File: src/rtl/cpu_types_pkg.sv
// Shared CPU/memory types: machine word and the RAM handshake state.
package cpu_types_pkg;

  typedef logic [31:0] word_t;

  typedef enum logic [1:0] {
    FREE   = 2'd0,
    BUSY   = 2'd1,
    ACCESS = 2'd2,
    ERROR  = 2'd3
  } ramstate_t;

endpackage

File: src/rtl/mem_arb_pkg.sv
// Arbiter state encoding; raw codes kept alongside the enum for legacy tools.
package mem_arb_pkg;

  localparam logic [1:0] ST_IDLE   = 2'd0;
  localparam logic [1:0] ST_IFETCH = 2'd1;
  localparam logic [1:0] ST_DACC   = 2'd2;

  typedef enum logic [1:0] {
    IDLE   = ST_IDLE,
    IFETCH = ST_IFETCH,
    DACC   = ST_DACC
  } mem_arb_state_t;

endpackage

File: src/rtl/mem_arbiter_if.sv
// Core-side request/response and shared RAM port bundle for mem_arbiter.
interface mem_arbiter_if;
  import cpu_types_pkg::*;

  logic      iREN;
  word_t     iaddr;
  logic      dREN;
  logic      dWEN;
  word_t     daddr;
  word_t     dstore;
  logic      halt;
  word_t     ramload;
  ramstate_t ramstate;
  word_t     ramaddr;
  word_t     ramstore;
  logic      ramREN;
  logic      ramWEN;
  logic      iwait;
  logic      dwait;
  word_t     iload;
  word_t     dload;
  logic      busy;
  logic      err;

  // slave: the arbiter; master: the core + RAM environment around it
  modport slave (
    input  iREN, iaddr, dREN, dWEN, daddr, dstore, halt, ramload, ramstate,
    output ramaddr, ramstore, ramREN, ramWEN, iwait, dwait, iload, dload, busy, err
  );

  modport master (
    output iREN, iaddr, dREN, dWEN, daddr, dstore, halt, ramload, ramstate,
    input  ramaddr, ramstore, ramREN, ramWEN, iwait, dwait, iload, dload, busy, err
  );

endinterface

File: src/rtl/mem_arb_timer.sv
// Grant wait counter: saturating up-count while a grant stalls, timeout on the
// cycle that would reach MAX_WAIT so the grant lasts exactly MAX_WAIT cycles.
module mem_arb_timer #(
  parameter int unsigned MAX_WAIT = 15
) (
  input  logic CLK,
  input  logic RST,
  input  logic clear,
  input  logic count_en,
  output logic timeout
);

  localparam int unsigned   CW   = (MAX_WAIT > 0) ? $clog2(MAX_WAIT + 1) : 1;
  localparam logic [CW-1:0] TOP  = CW'(MAX_WAIT);
  localparam logic [CW-1:0] LAST = CW'((MAX_WAIT > 0) ? MAX_WAIT - 1 : 0);

  logic [CW-1:0] count;

  always_ff @(posedge CLK) begin
    if (RST || clear) begin
      count <= '0;
    end else if (count_en && (count != TOP)) begin
      count <= count + CW'(1);
    end
  end

  assign timeout = count_en && (count >= LAST);

endmodule

File: src/rtl/mem_arbiter.sv
// Two-requester arbiter for a single RAM port: data over fetch, with optional
// fetch anti-starvation when MEM_ARB_FAIR_EN is defined.
//
//   state  | meaning
//   IDLE   | no grant; picks the next requester (one bubble between grants)
//   IFETCH | RAM driven with the fetch address
//   DACC   | RAM driven with the data read/write
module mem_arbiter
  import cpu_types_pkg::*;
  import mem_arb_pkg::*;
#(
  parameter int unsigned MAX_WAIT     = 15,
  parameter int unsigned STARVE_LIMIT = 4
) (
  input  logic         CLK,
  input  logic         RST,
  mem_arbiter_if.slave bus
);

  mem_arb_state_t state, state_next;
  logic ireq, dreq, fetch_ok, in_grant, withdraw, access, ram_err;
  logic i_done, d_done, fault, timeout, count_en, starve_hit, err_flag;

  assign ireq     = bus.iREN;
  assign dreq     = bus.dREN | bus.dWEN;
  assign fetch_ok = bus.iREN & ~bus.halt;
  assign in_grant = (state != IDLE);
  assign access   = (bus.ramstate == ACCESS);
  assign ram_err  = (bus.ramstate == ERROR);
  assign withdraw = ((state == IFETCH) && !ireq) || ((state == DACC) && !dreq);

  // reset in the same cycle as ACCESS aborts the transfer instead of completing it
  assign i_done   = (state == IFETCH) && ireq && access && !RST;
  assign d_done   = (state == DACC)   && dreq && access && !RST;
  assign count_en = in_grant && !withdraw && !access && !ram_err;

  mem_arb_timer #(.MAX_WAIT(MAX_WAIT)) u_timer (
    .CLK      (CLK),
    .RST      (RST),
    .clear    (state == IDLE),
    .count_en (count_en),
    .timeout  (timeout)
  );

  always_comb begin
    state_next = state;
    fault      = 1'b0;
    case (state)
      IDLE: begin
        if (starve_hit)    state_next = IFETCH;
        else if (dreq)     state_next = DACC;
        else if (fetch_ok) state_next = IFETCH;
      end
      IFETCH, DACC: begin
        if (withdraw || access) begin
          state_next = IDLE;
        end else if (ram_err || timeout) begin
          state_next = IDLE;
          fault      = 1'b1;
        end
      end
      default: state_next = IDLE;
    endcase
  end

  always_ff @(posedge CLK) begin
    if (RST) begin
      state    <= IDLE;
      err_flag <= 1'b0;
    end else begin
      state <= state_next;
      if (fault) err_flag <= 1'b1;
    end
  end

`ifdef MEM_ARB_FAIR_EN
  localparam int unsigned   SW     = (STARVE_LIMIT > 0) ? $clog2(STARVE_LIMIT + 1) : 1;
  localparam logic [SW-1:0] S_LIM  = SW'(STARVE_LIMIT);

  logic [SW-1:0] starve;

  assign starve_hit = (state == IDLE) && fetch_ok && (starve >= S_LIM);

  always_ff @(posedge CLK) begin
    if (RST) begin
      starve <= '0;
    end else if ((state == IDLE) && (state_next == IFETCH)) begin
      starve <= '0;
    end else if ((state == IDLE) && (state_next == DACC) && fetch_ok && (starve != S_LIM)) begin
      starve <= starve + SW'(1);
    end
  end
`else
  logic unused_starve_limit;

  assign starve_hit          = 1'b0;
  assign unused_starve_limit = (STARVE_LIMIT == 0);
`endif

  always_comb begin
    bus.ramaddr  = '0;
    bus.ramstore = '0;
    bus.ramREN   = 1'b0;
    bus.ramWEN   = 1'b0;
    case (state)
      IFETCH: begin
        bus.ramaddr = bus.iaddr;
        bus.ramREN  = 1'b1;
      end
      DACC: begin
        bus.ramaddr  = bus.daddr;
        bus.ramstore = bus.dstore;
        bus.ramWEN   = bus.dWEN;
        bus.ramREN   = bus.dREN & ~bus.dWEN;
      end
      default: ;
    endcase
  end

  assign bus.iwait = ireq && !i_done;
  assign bus.dwait = dreq && !d_done;
  assign bus.iload = i_done ? bus.ramload : '0;
  assign bus.dload = d_done ? bus.ramload : '0;
  assign bus.busy  = in_grant;
  assign bus.err   = err_flag;

endmodule

File: src/flat_wrapper.sv
// flat-port wrapper written by rule: the top's interface ports become plain ports
module mem_arbiter_flat import cpu_types_pkg::*; import mem_arb_pkg::*;
#(
  parameter int unsigned MAX_WAIT     = 15,
  parameter int unsigned STARVE_LIMIT = 4
)
  (CLK, RST, bus_iREN, bus_iaddr, bus_dREN, bus_dWEN, bus_daddr, bus_dstore, bus_halt, bus_ramload, bus_ramstate, bus_ramaddr, bus_ramstore, bus_ramREN, bus_ramWEN, bus_iwait, bus_dwait, bus_iload, bus_dload, bus_busy, bus_err);
  mem_arbiter_if bus_i ();
  input  logic CLK;
  input  logic RST;
  input wire logic [$bits(bus_i.iREN)-1:0] bus_iREN;
  input wire logic [$bits(bus_i.iaddr)-1:0] bus_iaddr;
  input wire logic [$bits(bus_i.dREN)-1:0] bus_dREN;
  input wire logic [$bits(bus_i.dWEN)-1:0] bus_dWEN;
  input wire logic [$bits(bus_i.daddr)-1:0] bus_daddr;
  input wire logic [$bits(bus_i.dstore)-1:0] bus_dstore;
  input wire logic [$bits(bus_i.halt)-1:0] bus_halt;
  input wire logic [$bits(bus_i.ramload)-1:0] bus_ramload;
  input wire logic [$bits(bus_i.ramstate)-1:0] bus_ramstate;
  output wire logic [$bits(bus_i.ramaddr)-1:0] bus_ramaddr;
  output wire logic [$bits(bus_i.ramstore)-1:0] bus_ramstore;
  output wire logic [$bits(bus_i.ramREN)-1:0] bus_ramREN;
  output wire logic [$bits(bus_i.ramWEN)-1:0] bus_ramWEN;
  output wire logic [$bits(bus_i.iwait)-1:0] bus_iwait;
  output wire logic [$bits(bus_i.dwait)-1:0] bus_dwait;
  output wire logic [$bits(bus_i.iload)-1:0] bus_iload;
  output wire logic [$bits(bus_i.dload)-1:0] bus_dload;
  output wire logic [$bits(bus_i.busy)-1:0] bus_busy;
  output wire logic [$bits(bus_i.err)-1:0] bus_err;
  assign bus_i.iREN = bus_iREN;
  assign bus_i.iaddr = bus_iaddr;
  assign bus_i.dREN = bus_dREN;
  assign bus_i.dWEN = bus_dWEN;
  assign bus_i.daddr = bus_daddr;
  assign bus_i.dstore = bus_dstore;
  assign bus_i.halt = bus_halt;
  assign bus_i.ramload = bus_ramload;
  assign bus_i.ramstate = bus_ramstate;
  assign bus_ramaddr = bus_i.ramaddr;
  assign bus_ramstore = bus_i.ramstore;
  assign bus_ramREN = bus_i.ramREN;
  assign bus_ramWEN = bus_i.ramWEN;
  assign bus_iwait = bus_i.iwait;
  assign bus_dwait = bus_i.dwait;
  assign bus_iload = bus_i.iload;
  assign bus_dload = bus_i.dload;
  assign bus_busy = bus_i.busy;
  assign bus_err = bus_i.err;
  mem_arbiter #(.MAX_WAIT(MAX_WAIT), .STARVE_LIMIT(STARVE_LIMIT)) u_core (.CLK(CLK), .RST(RST), .bus(bus_i));
endmodule
File: config.mk
export PLATFORM = ihp-sg13g2
export DESIGN_NAME = mem_arbiter_flat
export DESIGN_NICKNAME = d
export VERILOG_FILES = /design/src/rtl/cpu_types_pkg.sv /design/src/rtl/mem_arb_pkg.sv /design/src/rtl/mem_arbiter_if.sv /design/src/rtl/mem_arb_timer.sv /design/src/rtl/mem_arbiter.sv /design/src/flat_wrapper.sv
export SDC_FILE = /design/constraint.sdc
export NUM_CORES = 1
export LEC_CHECK = 0
export ABC_CLOCK_PERIOD_IN_PS = 2600
export BUFFER_PORTS_ARGS = -buffer_cell sg13g2_buf_2
export CELL_PAD_IN_SITES_DETAIL_PLACEMENT = 1
export CELL_PAD_IN_SITES_GLOBAL_PLACEMENT = 2
export CORE_ASPECT_RATIO = 1.2
export CORE_MARGIN = 20
export CORE_UTILIZATION = 13
export DETAILED_ROUTE_END_ITERATION = 7
export PLACE_DENSITY_LB_ADDON = 0.05
export SLEW_MARGIN = 20
export SYNTH_ARGS = -nofsm -noshare
export SYNTH_HDL_FRONTEND = slang
export SYNTH_HIERARCHICAL = 1
export SYNTH_SLANG_ARGS = --single-unit
export TNS_END_PERCENT = 100
File: constraint.sdc
create_clock -name CLK -period 2.6 [get_ports CLK]
set_input_delay 0.26 -clock CLK [delete_from_list [all_inputs] [get_ports CLK]]
set_output_delay 0.26 -clock CLK [all_outputs]
set_load 0.02 [all_outputs]
File: ihp-sg13g2_excerpts/config.mk
# Excerpt of ihp-sg13g2/config.mk
# The design's config.mk overrides what is set with ?=.
export DONT_USE_CELLS += \
sg13g2_lgcp_1 \
sg13g2_sighold \
sg13g2_slgcp_1 \
sg13g2_dfrbp_2
export MIN_ROUTING_LAYER    ?= Metal2
export MAX_ROUTING_LAYER    ?= Metal5
File: ihp-sg13g2_excerpts/tech.lef
# Excerpt of ihp-sg13g2/lef/sg13g2_tech.lef
LAYER Metal1
  TYPE ROUTING ;
  DIRECTION HORIZONTAL ;
  PITCH 0.42 ;
  WIDTH 0.16 ;
END Metal1
LAYER Metal2
  TYPE ROUTING ;
  DIRECTION VERTICAL ;
  PITCH 0.48 ;
  WIDTH 0.20 ;
END Metal2
LAYER Metal3
  TYPE ROUTING ;
  DIRECTION HORIZONTAL ;
  PITCH 0.42 ;
  WIDTH 0.20 ;
END Metal3
LAYER Metal4
  TYPE ROUTING ;
  DIRECTION VERTICAL ;
  PITCH 0.48 ;
  WIDTH 0.20 ;
END Metal4
LAYER Metal5
  TYPE ROUTING ;
  DIRECTION HORIZONTAL ;
  PITCH 0.42 ;
  WIDTH 0.20 ;
END Metal5
# Excerpt of ihp-sg13g2/lef/sg13g2_stdcell.lef
SITE CoreSite
  CLASS CORE ;
  SIZE 0.48 BY 3.78 ;
END CoreSite
File: ihp-sg13g2_excerpts/setRC.tcl
# Excerpt of ihp-sg13g2/setRC.tcl
# Resistance in kohm and capacitance in pF, per um of wire. Final timing uses extracted values instead.
set_layer_rc -layer Metal2 -resistance 2.53519E-03 -capacitance 1.69121E-04
set_layer_rc -layer Metal3 -resistance 1.54329E-03 -capacitance 1.82832E-04
set_layer_rc -layer Metal4 -resistance 6.31424E-04 -capacitance 1.66454E-04
set_layer_rc -layer Metal5 -resistance 6.84051E-04 -capacitance 8.57431E-05
set_wire_rc -signal -resistance 2.07259E-03 -capacitance 1.73072E-04
set_wire_rc -clock -resistance 2.48603E-03 -capacitance 1.44812E-04
File: ihp-sg13g2_excerpts/cells.lib
/* Parts of the Liberty data used for synthesis and timing (excerpt, values as in the source).
   Cells: for some kinds of gate, the type with the most total area after synthesis of the first
   run. It also covers part of the worst setup path after synthesis of the first run. Delay tables
   are given for some arcs of that path, cut to the rows and columns near its slews and loads. The
   other tables are samples, cut to their first index points. Other cells, attributes and tables are
   omitted. */
/* ihp-sg13g2/lib/sg13g2_stdcell_typ_1p20V_25C.lib */
library (sg13g2_stdcell_typ_1p20V_25C) {
  delay_model : table_lookup;
  capacitive_load_unit (1,pf);
  leakage_power_unit : "1pW";
  time_unit : "1ns";
  voltage_unit : "1V";
  nom_temperature : 25;
  nom_voltage : 1.2;
  operating_conditions (sg13g2_stdcell_typ_1p20V_25C) {
    process : 1;
    temperature : 25;
    voltage : 1.2;
  }
  power_lut_template (POWER_7x7ds1) {
    variable_1 : input_transition_time;
    variable_2 : total_output_net_capacitance;
  }
  lu_table_template (TIMING_DELAY_7x7ds1) {
    variable_1 : input_net_transition;
    variable_2 : total_output_net_capacitance;
  }
  cell (sg13g2_a22oi_1) {
    area : 10.8486;
    cell_leakage_power : 138.865;
    pin (Y) {
      direction : "output";
      function : "!((A1*A2)+(B1*B2))";
      max_capacitance : 0.3;
    }
    pin (A1) {
      direction : "input";
      capacitance : 0.00310361;
      rise_capacitance : 0.00308057;
      fall_capacitance : 0.00312665;
    }
    pin (A2) {
      direction : "input";
      capacitance : 0.00309569;
      rise_capacitance : 0.00314706;
      fall_capacitance : 0.00304433;
    }
    pin (B1) {
      direction : "input";
      capacitance : 0.00303787;
      rise_capacitance : 0.00317505;
      fall_capacitance : 0.0029007;
    }
    pin (B2) {
      direction : "input";
      capacitance : 0.00301539;
      rise_capacitance : 0.00307879;
      fall_capacitance : 0.002952;
    }
  }
  cell (sg13g2_and2_1) {
    area : 9.072;
    cell_leakage_power : 137.61;
    pin (X) {
      direction : "output";
      function : "(A*B)";
      max_capacitance : 0.3;
      timing () {
        related_pin : "B";
        timing_sense : positive_unate;
        timing_type : combinational;
        cell_rise (TIMING_DELAY_7x7ds1) {
          index_1 ("0.0186, 0.0966");
          index_2 ("0.001, 0.0234");
          values ( \
            "0.0708644, 0.139707", \
            "0.101782, 0.171414" \
          );
        }
      }
      internal_power () {
        related_pin : "B";
        rise_power (POWER_7x7ds1) {
          index_1 ("0.0186, 0.0966");
          index_2 ("0.001, 0.0234");
          values ( \
            "0.00794628, 0.00835555", \
            "0.00769558, 0.00806195" \
          );
        }
      }
    }
    pin (A) {
      direction : "input";
      capacitance : 0.00254256;
      rise_capacitance : 0.00254437;
      fall_capacitance : 0.00254074;
    }
    pin (B) {
      direction : "input";
      capacitance : 0.00253612;
      rise_capacitance : 0.0025895;
      fall_capacitance : 0.00248274;
    }
  }
  cell (sg13g2_buf_8) {
    area : 23.5872;
    pin (X) {
      direction : "output";
      function : "A";
      max_capacitance : 2.4;
      timing () {
        related_pin : "A";
        timing_sense : positive_unate;
        timing_type : combinational;
        cell_rise (TIMING_DELAY_7x7ds1) {
          index_1 ("0.174, 0.3294");
          index_2 ("0.001, 0.1872, 0.312");
          values ( \
            "0.118276, 0.194256, 0.23788", \
            "0.153844, 0.234287, 0.277558" \
          );
        }
        cell_fall (TIMING_DELAY_7x7ds1) {
          index_1 ("0.0186, 0.0966");
          index_2 ("0.001, 0.1872, 0.312");
          values ( \
            "0.0630408, 0.128584, 0.164302", \
            "0.100198, 0.166951, 0.202729" \
          );
        }
      }
    }
    pin (A) {
      direction : "input";
      capacitance : 0.00856578;
      rise_capacitance : 0.00870885;
      fall_capacitance : 0.00842272;
    }
  }
  cell (sg13g2_dfrbpq_1) {
    area : 48.9888;
    cell_leakage_power : 510.516;
    pin (Q) {
      direction : "output";
      function : "IQ";
      max_capacitance : 0.3;
      timing () {
        related_pin : "CLK";
        timing_sense : non_unate;
        timing_type : rising_edge;
        cell_fall (TIMING_DELAY_7x7ds1) {
          index_1 ("0.0186, 0.0966");
          index_2 ("0.001, 0.0234");
          values ( \
            "0.154285, 0.209118", \
            "0.191894, 0.246853" \
          );
        }
      }
    }
    pin (CLK) {
      direction : "input";
      capacitance : 0.00276968;
      rise_capacitance : 0.00296935;
      fall_capacitance : 0.00253673;
    }
    pin (D) {
      direction : "input";
      capacitance : 0.00141962;
      rise_capacitance : 0.00140953;
      fall_capacitance : 0.00142972;
    }
    pin (RESET_B) {
      direction : "input";
      capacitance : 0.00508666;
      rise_capacitance : 0.00509659;
      fall_capacitance : 0.00507838;
    }
    ff (IQ,IQN) {
      clear : "RESET_B'";
      clocked_on : "CLK";
      next_state : "D";
    }
  }
  cell (sg13g2_inv_1) {
    area : 5.4432;
    cell_leakage_power : 63.0032;
    pin (Y) {
      direction : "output";
      function : "!(A)";
      max_capacitance : 0.3;
    }
    pin (A) {
      direction : "input";
      capacitance : 0.00286745;
      rise_capacitance : 0.0029192;
      fall_capacitance : 0.00281571;
    }
  }
  cell (sg13g2_nand2b_2) {
    area : 14.5152;
    pin (Y) {
      direction : "output";
      function : "!(!A_N*B)";
      max_capacitance : 0.6;
      timing () {
        related_pin : "A_N";
        timing_sense : positive_unate;
        timing_type : combinational;
        cell_fall (TIMING_DELAY_7x7ds1) {
          index_1 ("0.0186, 0.0966");
          index_2 ("0.001, 0.0468");
          values ( \
            "0.0842136, 0.188233", \
            "0.122387, 0.226631" \
          );
        }
      }
    }
    pin (A_N) {
      direction : "input";
      capacitance : 0.00219968;
      rise_capacitance : 0.00223209;
      fall_capacitance : 0.00216728;
    }
    pin (B) {
      direction : "input";
      capacitance : 0.00561566;
      rise_capacitance : 0.00570838;
      fall_capacitance : 0.00552294;
    }
  }
  cell (sg13g2_nor4_2) {
    area : 21.7728;
    pin (Y) {
      direction : "output";
      function : "!(A+B+C+D)";
      max_capacitance : 0.6;
      timing () {
        related_pin : "B";
        timing_sense : negative_unate;
        timing_type : combinational;
        cell_rise (TIMING_DELAY_7x7ds1) {
          index_1 ("0.0186, 0.0966");
          index_2 ("0.001, 0.0468");
          values ( \
            "0.106402, 0.381209", \
            "0.131772, 0.407908" \
          );
        }
      }
    }
    pin (A) {
      direction : "input";
      capacitance : 0.00575888;
      rise_capacitance : 0.00569235;
      fall_capacitance : 0.0058254;
    }
    pin (B) {
      direction : "input";
      capacitance : 0.00571716;
      rise_capacitance : 0.00569981;
      fall_capacitance : 0.0057345;
    }
    pin (C) {
      direction : "input";
      capacitance : 0.00567206;
      rise_capacitance : 0.00570015;
      fall_capacitance : 0.00564397;
    }
    pin (D) {
      direction : "input";
      capacitance : 0.00553397;
      rise_capacitance : 0.00571868;
      fall_capacitance : 0.00534926;
    }
  }
}
# [The excerpt's cells in the synthesized netlist of the first run]
[synth_cell_usage] lib_cell="and2_1" n=98 total_area_um2=889.1
[synth_cell_usage] lib_cell="a22oi_1" n=33 total_area_um2=358.0
[synth_cell_usage] lib_cell="dfrbpq_1" n=7 total_area_um2=342.9
[synth_cell_usage] lib_cell="inv_1" n=36 total_area_um2=196.0
[synth_cell_usage] lib_cell="buf_8" n=4 total_area_um2=94.3
[synth_cell_usage] lib_cell="nor4_2" n=2 total_area_um2=43.5
[synth_cell_usage] lib_cell="nand2b_2" n=1 total_area_um2=14.5
[synth_cell_usage] lib_cell="other types (15)" n=55 total_area_um2=495.3
[synth_cell_usage] lib_cell="total" n=236 total_area_um2=2433.7

# [Slew, load and delay along the worst setup path after synthesis of the first run]
# OpenSTA, ideal clock, no wires.
[synth_path_start] path_kind="register to output" launch_clock_arrival_ns=0.0000
[synth_path_arcs] lib_cell="dfrbpq_1" arc="CLK->Q" edge_in_out="rise->fall" in_slew_ns=0.0000 output_load_pF=0.0084 arc_delay_ns=0.1635
[synth_path_arcs] lib_cell="buf_8" arc="A->X" edge_in_out="fall->fall" in_slew_ns=0.0358 output_load_pF=0.0249 arc_delay_ns=0.0797
[synth_path_arcs] lib_cell="nand2b_2" arc="A_N->Y" edge_in_out="fall->fall" in_slew_ns=0.0254 output_load_pF=0.0088 arc_delay_ns=0.1052
[synth_path_arcs] lib_cell="nor4_2" arc="B->Y" edge_in_out="fall->rise" in_slew_ns=0.0540 output_load_pF=0.0313 arc_delay_ns=0.3001
[synth_path_arcs] lib_cell="buf_8" arc="A->X" edge_in_out="rise->rise" in_slew_ns=0.3200 output_load_pF=0.0259 arc_delay_ns=0.1624
[synth_path_arcs] lib_cell="and2_1" arc="B->X" edge_in_out="rise->rise" in_slew_ns=0.0402 output_load_pF=0.0200 arc_delay_ns=0.1380
[synth_capture] arrival_ns=0.9489 required_time_ns=2.3400 path_slack_ns=1.3911

==> flow_metrics.py, run 1 <==
metrics = {
    "outcome": {
        "outcome": "completed",
    },
    "critical_path": {
        "path_class": "register to output port",
        "timing.rr.end": "u_core/bus.err",
        "endpoint": "bus_ramstore[13]",
        "reg2regPathDepth": 6,
        "startpoint": "u_core/state[1]",
        "r2r_start": "u_core/state[1]",
        "critPathArrivalTime_ns": 1.46,
        "r2r_slack_ns": 1.35,
        "cp-start-kind": "register",
        "cp-end-kind": "output port",
        "required_ns": 2.34,
        "path_max_fanout": 8,
    },
    "synth": {
        "syn_area_mm2": 0.00243,
        "synthXorXnorAreaFrac_pct": 0,
        "ys_seq_area_share_pct": 14.1,
        "synthSimpleGateAreaFrac_pct": 49.1,
        "synth_compound_area_share_pct": 18.6,
        "synth_mux_area_share_pct": 1.49,
        "synth_warnings": 5,
        "synth_cell_type_count": 22,
        "syn_area_per_cell_um2": 10.3,
        "synth_comb_area_leader": "simple AND/OR/NAND/NOR gates",
        "netlist_instances": 236,
        "yosys_register_bits": 7,
    },
    "clock_network": {
        "ctsHoldBuffers": 0,
        "cts_tree": "built",
        "cts_buffer_depth": 2,
        "clock_latency_ns": 0.12,
        "postCtsSetupRepairBufs": 0,
        "clockRootBuffer": "buf_8",
        "cts_inserted_buffers": 3,
        "ctsHtreeMaxLevel": 1,
        "clkTransAtPathRegs_ns": 0.02,
        "cts_resized": 0,
        "cts.sinks": 7,
    },
    "final_layout": {
        "diodes": 0,
        "mostFrequentLayoutCells": "buf_2 (269), and2_1 (98), inv_1 (37)",
        "fin_util_pct": 27.8,
        "fill_cells": 1469,
        "nets": 657,
        "final_common_cell": "buf_2",
        "instances_no_fill": 520,
        "areaGrowthSynthToFinish_pct": 104,
        "drive_above_1_share_pct": 52.9,
    },
    "power": {
        "irDropWorstVdd_mv": 1.20,
        "power_density_mw_per_mm2": 103,
        "leakagePower_nw": 782,
    },
    "detailed_routing": {
        "drt-initial-drc-count": 85,
        "num_vias": 2408,
        "drtPass1Iterations": 3,
        "post_drt_via_cell_ratio": 4.63,
        "drc": 0,
        "routedWlPerCell_um": 32.1,
        "routed_wl_um": 16700,
        "ant_nets": 0,
    },
    "floorplan": {
        "fp-row-count": 38,
        "core_area_mm2": 0.0179,
        "taps": 0,
        "die_h_um": 190,
        "ios": 270,
        "die-area_mm2": 0.0313,
        "die_w_um": 165,
        "start_util_pct": 13.6,
    },
    "placed_design": {
        "place.gp.congestion": 0.577,
        "dp.cells": 516,
        "io_buffers": 269,
        "dpl.hpwl_um": 15400,
    },
    "timing": {
        "fmax_ghz": 0.582,
        "post-route-min-period_ns": 1.72,
        "setup_violations": 0,
        "slew_viol_final": 0,
        "tightest_slew_ns": 0.321,
        "finalSetupTns_ns": 0,
        "rsz0062_at_grt": "no",
        "drv_fanout": 0,
        "holdWs_ns": 0.289,
        "clock_skew_ns": 0.00145,
        "finalCritPeriodShare_pct": 66.1,
        "relSlewSlack_pct": 87.2,
        "final-hold-violation-count": 0,
    },
    "job": {
        "cap_violations": 0,
    },
    "grt": {
        "antenna_found_initial": 0,
        "grt_max_degree": 9,
        "first_global_vias": 2511,
        "grt_first_pass_wirelength_um": 22300,
        "overflow": 0,
        "grt_usage_pct": 6.69,
    },
    "min_path": {
        "hold_class": "register to register",
    },
}
==> routing by layer <==
metal	global-route usage [%]	wire, um	vias up
Metal3	9.92	7200	2
Metal4	0	2	0
Metal2	17.6	9500	1089
Metal5	0	0	-
Metal1	-	-	1317
==> report_power, final <==
part	switching, mW	total, mW	internal, mW
sequential	0.00200	0.151	0.149
combinational	0.123	0.239	0.116
clock	0.0330	0.120	0.0858
==> registers in the layout, indices dropped and copies added (netlist names) <==
| name | count |
|---|---|
| u_core/u_timer/count | 4 |
| u_core/state | 2 |
| u_core/bus.err | 1 |
==> final cells by class <==
cell class	instances	area, um^2	area share, %
Clock inverter	1	5.44	0.110
Tie cell	7	50.8	1.02
Sequential cell	7	343	6.91
Multi-Input combinational cell	173	1690	33.9
Inverter	36	196	3.95
Clock buffer	3	70.8	1.42
Timing Repair Buffer	293	2610	52.6
==> how the worst min path moves through the flow <==
stage                            start                      end  slack [ns]  depth (start not counted)
2_1_floorplan  u_core/u_timer/count[1]  u_core/u_timer/count[1]        0.29                          2
3_3_place_gp            u_core/bus.err           u_core/bus.err        0.29                          2
3_5_place_dp            u_core/bus.err           u_core/bus.err        0.29                          2
4_1_cts                 u_core/bus.err           u_core/bus.err        0.30                          2
5_1_grt                 u_core/bus.err           u_core/bus.err        0.34                          2
6_report                u_core/bus.err           u_core/bus.err        0.29                          2
==> metrics by stage <==
step	area (um^2)	worst slack (ns)	power, mW
finish	4970	0.883	0.510
global route	4970	0.676	0.537
CTS	4970	0.791	0.514
detailed placement	4890	0.930	0.394
global placement	4890	0.953	0.395
floorplan	2470	1.39	0.252
==> critical path: stages, from the launching register on <==
cell and delay, ns:
dfrbpq_1 0.26, nor2b_1 0.34, buf_1 0.19, buf_1 0.15, buf_1 0.17, and2_1 0.12, buf_2 0.11
==> cells by family after synthesis <==
group / Yosys count
mux: 2
other cells: 2
compound gates: 43
buf+inv: 54
flops: 7
simple gates: 128
==> cell usage after synthesis (all sizes together) <==
library cell,n,area [um^2]
and2,98,889
inv,36,196
a22oi,33,358
buf,18,196
dfrbpq,7,343
nand2b,6,59.9
nor2b,6,54.4
o21ai,6,54.4
nor2,5,36.3
nor4,4,65.3
a21oi,3,27.2
nand3,3,27.2
and4,2,29.0
mux2,2,36.3
nor3,2,18.1
tiehi,2,14.5
a21o,1,12.7
nand2,1,7.26
or2,1,9.07
No activity file was read; power rests on OpenSTA's default activity.
==> run 2: changes to the inputs <==
--- a/config.mk
+++ b/config.mk
@@ -5,13 +5,13 @@
 export SDC_FILE = /design/constraint.sdc
 export NUM_CORES = 1
 export LEC_CHECK = 0
-export ABC_CLOCK_PERIOD_IN_PS = 2600
+export ABC_CLOCK_PERIOD_IN_PS = 1420
 export BUFFER_PORTS_ARGS = -buffer_cell sg13g2_buf_2
 export CELL_PAD_IN_SITES_DETAIL_PLACEMENT = 1
 export CELL_PAD_IN_SITES_GLOBAL_PLACEMENT = 2
 export CORE_ASPECT_RATIO = 1.2
 export CORE_MARGIN = 20
-export CORE_UTILIZATION = 13
+export CORE_UTILIZATION = 11
 export DETAILED_ROUTE_END_ITERATION = 7
 export PLACE_DENSITY_LB_ADDON = 0.05
 export SLEW_MARGIN = 20
==> constraint.sdc (replaced) <==
create_clock -name CLK -period 1.42 [get_ports CLK]
set_input_delay 0.142 -clock CLK [delete_from_list [all_inputs] [get_ports CLK]]
set_output_delay 0.142 -clock CLK [all_outputs]
set_load 0.02 [all_outputs]
==> run 2 against run 1 <==
Effect of this change:
- sequential share of layout area decreased by 0.20 points
- cell count increased by 2.3%
- clock power increased by 83%
- setup slack got worse by 0.75 ns
- largest power group unchanged
==> flow_metrics.py, run 2 (synthesis gave the netlist of run 1 again) <==
metrics = {
    "detailed_routing": {
        "drt-metal2-wl_um": 9640,
        "drt-initial-drc-count": 90,
        "num_vias": 2447,
        "drc": 0,
        "routed_wl_um": 16600,
        "metal4WireLength_um": 15,
        "wl_metal3_um": 6980,
        "post_drt_via_cell_ratio": 4.60,
        "ant_nets": 0,
        "drtPass1Iterations": 4,
        "routedWlPerCell_um": 31.3,
    },
    "floorplan": {
        "ios": 270,
        "die_h_um": 203,
        "start_util_pct": 11.3,
        "fp-row-count": 42,
        "die-area_mm2": 0.0357,
        "taps": 0,
        "core_area_mm2": 0.0215,
        "die_w_um": 176,
    },
    "min_path": {
        "hold_class": "input port to register",
    },
    "final_layout": {
        "design_area_mm2": 0.00511,
        "seqCellArea_um2": 343,
        "areaGrowthSynthToFinish_pct": 110,
        "largest_reg_flops": 4,
        "nets": 669,
        "largest_register": "u_core/u_timer/count",
        "diodes": 0,
        "fill_cells": 1778,
        "final_common_cell": "buf_2",
        "drive_above_1_share_pct": 54.7,
        "instances_no_fill": 532,
        "multi_input_area_mm2": 0.00169,
        "mostFrequentLayoutCells": "buf_2 (282), and2_1 (98), inv_1 (37)",
        "fin_util_pct": 23.8,
    },
    "outcome": {
        "outcome": "completed",
    },
    "critical_path": {
        "cp-start-kind": "register",
        "critPathArrivalTime_ns": 1.15,
        "required_ns": 1.28,
        "path_max_fanout": 8,
        "path_class": "register to output port",
        "cp-end-kind": "output port",
    },
    "timing": {
        "post-route-min-period_ns": 1.29,
        "finalCritPeriodShare_pct": 90.6,
        "final-hold-violation-count": 0,
        "setup_slack_ns": 0.133,
        "drv_fanout": 0,
        "relSlewSlack_pct": 91.3,
        "rsz0062_at_grt": "no",
        "fmax_ghz": 0.777,
        "setup_violations": 0,
        "clock_skew_ns": 0.000268,
        "tightest_slew_ns": 0.218,
        "finalSetupTns_ns": 0,
        "slew_viol_final": 0,
    },
    "placed_design": {
        "io_buffers": 269,
        "dp.cells": 527,
        "dpl_cell_area_mm2": 0.00500,
        "dpl.hpwl_um": 15300,
        "dp_slack_ns": 0.134,
        "place.gp.congestion": 0.605,
    },
    "clock_network": {
        "cts_inserted_buffers": 3,
        "ctsHoldBuffers": 0,
        "cts.sinks": 7,
        "clockRootBuffer": "buf_8",
        "cts_buffer_depth": 2,
        "clock_latency_ns": 0.12,
        "ctsHtreeMaxLevel": 1,
        "clkTransAtPathRegs_ns": 0.02,
        "cts_tree": "built",
    },
    "grt": {
        "overflow": 0,
        "first_global_vias": 2554,
        "grt_usage_pct": 5.86,
        "grt_max_degree": 9,
        "grt_first_pass_wirelength_um": 22400,
        "antenna_found_initial": 0,
    },
    "job": {
        "cap_violations": 0,
    },
    "power": {
        "leakagePower_nw": 996,
        "power_density_mw_per_mm2": 184,
        "irDropWorstVdd_mv": 1.81,
    },
}
## run 2: final timing paths
check	startpoint	endpoint	slack, ns	cells past startpoint
setup / recovery	u_core/state[1]	bus_ramstore[28]	0.13	6
hold / removal	RST	u_core/state[1]	0.22	2
setup reg to reg	u_core/state[0]	u_core/bus.err	0.23	7
hold reg to reg	u_core/bus.err	u_core/bus.err	0.29	2
## run 2: per-layer routing
| layer | track usage (%) | vias to the layer above | share of wire, % |
|---|---|---|---|
| Metal5 | 0 | - | 0 |
| Metal4 | 0 | 0 | 0.090 |
| Metal2 | 15.6 | 1099 | 58 |
| Metal3 | 8.60 | 6 | 42 |
| Metal1 | - | 1342 | - |
## run 2: what timing repair did
item	in CTS	in global routing
endpoints found under the hold margin	0	0
setup buffers	0	1
gates cloned	0	0
endpoints found under the setup margin	3	93
pin swaps	1	1
resized for setup	0	9
## run 2: final cells by class
| type | count | area share [%] |
|---|---|---|
| timing repair buffer | 305 | 53.9 |
| multi-input combinational | 173 | 33.1 |
| sequential | 7 | 6.70 |
| inverter | 36 | 3.83 |
| clock buffer | 3 | 1.38 |
| tie | 7 | 0.993 |
| clock inverter | 1 | 0.106 |
## run 2: critical path, cell delays in order, from the launching register on
cell,delay [ns]
dfrbpq_1,0.25
nor2b_1,0.17
buf_8,0.11
buf_1,0.14
buf_2,0.15
and2_1,0.11
buf_2,0.10
## run 2: where the power goes
group / internal, mW / total [mW] / switching, mW
Sequential: 0.272 / 0.276 / 0.00353
Combinational: 0.222 / 0.445 / 0.223
Clock: 0.157 / 0.219 / 0.0612
Total: 0.652 / 0.941 / 0.288
## run 2: metrics by stage
stage	power, mW	hold WS, ns
3_5_place_dp	0.725	0.290
5_1_grt	0.996	0.235
2_1_floorplan	0.461	0.201
4_1_cts	0.951	0.231
3_3_place_gp	0.724	0.289
6_report	0.941	0.220
==> run 3: changes to the inputs <==
--- a/config.mk
+++ b/config.mk
@@ -14,7 +14,8 @@
 export CORE_UTILIZATION = 11
 export DETAILED_ROUTE_END_ITERATION = 7
 export PLACE_DENSITY_LB_ADDON = 0.05
-export SLEW_MARGIN = 20
+export REMOVE_ABC_BUFFERS = 1
+export SLEW_MARGIN = 40
 export SYNTH_ARGS = -nofsm -noshare
 export SYNTH_HDL_FRONTEND = slang
 export SYNTH_HIERARCHICAL = 1
==> run 3 against run 2 <==
Effect of this change:
- maximum frequency decreased by 0.78%
- register-to-register slack improved by 0.04 ns
- clock power about the same
- setup slack got worse by 0.010 ns
- cell count decreased by 0.56%
- flip-flop and latch count unchanged
- power decreased by 0.67%
- clock-buffer cell count unchanged
- sequential share of layout area increased by 0.082 points
- sequential power about the same
- critical endpoint is now bus_dload[14]
==> flow_metrics.py, run 3 (synthesis gave the netlist of run 1 again) <==
metrics = {
    "placed_design": {
        "dpl.hpwl_um": 15600,
        "place.gp.congestion": 0.612,
        "io_buffers": 269,
        "dp.cells": 525,
    },
    "timing": {
        "fmax_ghz": 0.771,
        "setup_violations": 0,
        "slew_viol_final": 0,
        "finalCritPeriodShare_pct": 91.4,
        "final-hold-violation-count": 0,
        "tightest_slew_ns": 0.179,
        "drv_fanout": 0,
        "relSlewSlack_pct": 92.8,
        "holdWs_ns": 0.253,
        "clock_skew_ns": 0.000336,
        "rsz0062_at_grt": "yes",
        "finalSetupTns_ns": 0,
        "post-route-min-period_ns": 1.30,
    },
    "floorplan": {
        "core_area_mm2": 0.0215,
        "die-area_mm2": 0.0357,
        "fp-row-count": 42,
        "die_w_um": 176,
        "die_h_um": 203,
        "start_util_pct": 11.3,
        "taps": 0,
        "ios": 270,
    },
    "clock_network": {
        "clockRootBuffer": "buf_8",
        "clock_latency_ns": 0.12,
        "cts_inserted_buffers": 3,
        "cts_tree": "built",
        "cts_buffer_depth": 2,
        "ctsHtreeMaxLevel": 1,
        "clkTransAtPathRegs_ns": 0.02,
        "ctsHoldBuffers": 0,
        "cts.sinks": 7,
    },
    "detailed_routing": {
        "drc": 0,
        "ant_nets": 0,
        "drt-initial-drc-count": 70,
        "routed_wl_um": 16900,
        "num_vias": 2459,
        "post_drt_via_cell_ratio": 4.65,
        "drtPass1Iterations": 4,
        "routedWlPerCell_um": 32.0,
    },
    "power": {
        "power_density_mw_per_mm2": 185,
        "power_frac_comb_pct": 47.2,
        "internal_power_uw": 646,
        "leakagePower_nw": 1000,
        "swShare_pct": 30.7,
        "p_seq_share_pct": 29.6,
        "irDropWorstVdd_mv": 2.58,
        "clkPwrFrac_pct": 23.2,
        "p_sw_uw": 287,
    },
    "final_layout": {
        "drive_above_1_share_pct": 54.1,
        "fill_cells": 1783,
        "nets": 666,
        "mostFrequentLayoutCells": "buf_2 (279), and2_1 (98), inv_1 (37)",
        "final_common_cell": "buf_2",
        "diodes": 0,
        "instances_no_fill": 529,
        "largest_register": "u_core/u_timer/count",
        "largest_reg_flops": 4,
        "areaGrowthSynthToFinish_pct": 108,
    },
    "grt": {
        "overflow": 0,
        "grt_usage_pct": 5.93,
        "antenna_found_initial": 0,
        "first_global_vias": 2575,
        "grt_first_pass_wirelength_um": 22600,
        "grt_max_degree": 9,
    },
    "critical_path": {
        "cp-end-kind": "output port",
        "required_ns": 1.28,
        "critPathArrivalTime_ns": 1.16,
        "path_max_fanout": 8,
        "path_class": "register to output port",
        "cp-start-kind": "register",
    },
    "min_path": {
        "hold_class": "input port to register",
    },
    "outcome": {
        "outcome": "completed",
    },
    "job": {
        "cap_violations": 0,
    },
}
-- run 3: layout make-up --
cell class	instances	area, um^2	area share (%)
Inverter	36	196	3.88
Sequential cell	7	343	6.79
Clock inverter	1	5.44	0.108
Multi-Input combinational cell	173	1690	33.4
Clock buffer	3	70.8	1.40
Timing Repair Buffer	302	2700	53.4
Tie cell	7	50.8	1.01
-- run 3: worst paths after layout --
check / slack [ns] / endpoint / depth (start not counted) / start
worst min-delay path: 0.25 / u_core/state[0] / 4 / bus_halt
worst min register to register: 0.30 / u_core/bus.err / 2 / u_core/bus.err
worst max-delay path: 0.12 / bus_dload[14] / 6 / u_core/state[1]
worst max register to register: 0.27 / u_core/bus.err / 6 / u_core/state[1]
-- run 3: power by group through the flow --
stage | Combinational (mW) | Sequential, mW | Clock [mW]
after detailed placement | 0.447 | 0.278 | 0
after floorplan | 0.177 | 0.278 | 0
after CTS | 0.449 | 0.276 | 0.223
after global routing | 0.483 | 0.277 | 0.230
after global placement | 0.446 | 0.278 | 0
final | 0.441 | 0.276 | 0.217
-- run 3: per-layer routing --
metal   up-vias  wire (um)  track usage (%)
Metal3        8       7190             8.80
Metal4        0         70                0
Metal1     1343          -                -
Metal5        -          0                0
Metal2     1108       9660             15.7
-- run 3: critical path, stage by stage, from the launching register on --
cell	delay, ns
dfrbpq_1	0.26
nand2b_2	0.08
nor4_2	0.15
buf_1	0.18
buf_2	0.15
and2_1	0.10
buf_2	0.10
-- run 3: timing repair --
item                       CTS  global route
setup buffers                0             0
setup endpoints to repair    0            53
resized for setup            0             8
-- run 3: per-stage QoR --
| stage | setup WS, ns | total power [mW] | util [%] | instance area (um^2) |
|---|---|---|---|---|
| 4_1_cts | 0.0197 | 0.948 | 23.4 | 5040 |
| 6_report | 0.123 | 0.934 | 23.5 | 5050 |
| 3_5_place_dp | 0.159 | 0.725 | 23.1 | 4960 |
| 5_1_grt | 0.00149 | 0.990 | 23.5 | 5050 |
| 3_3_place_gp | 0.176 | 0.724 | 23.1 | 4960 |
| 2_1_floorplan | -0.545 | 0.455 | - | 2280 |
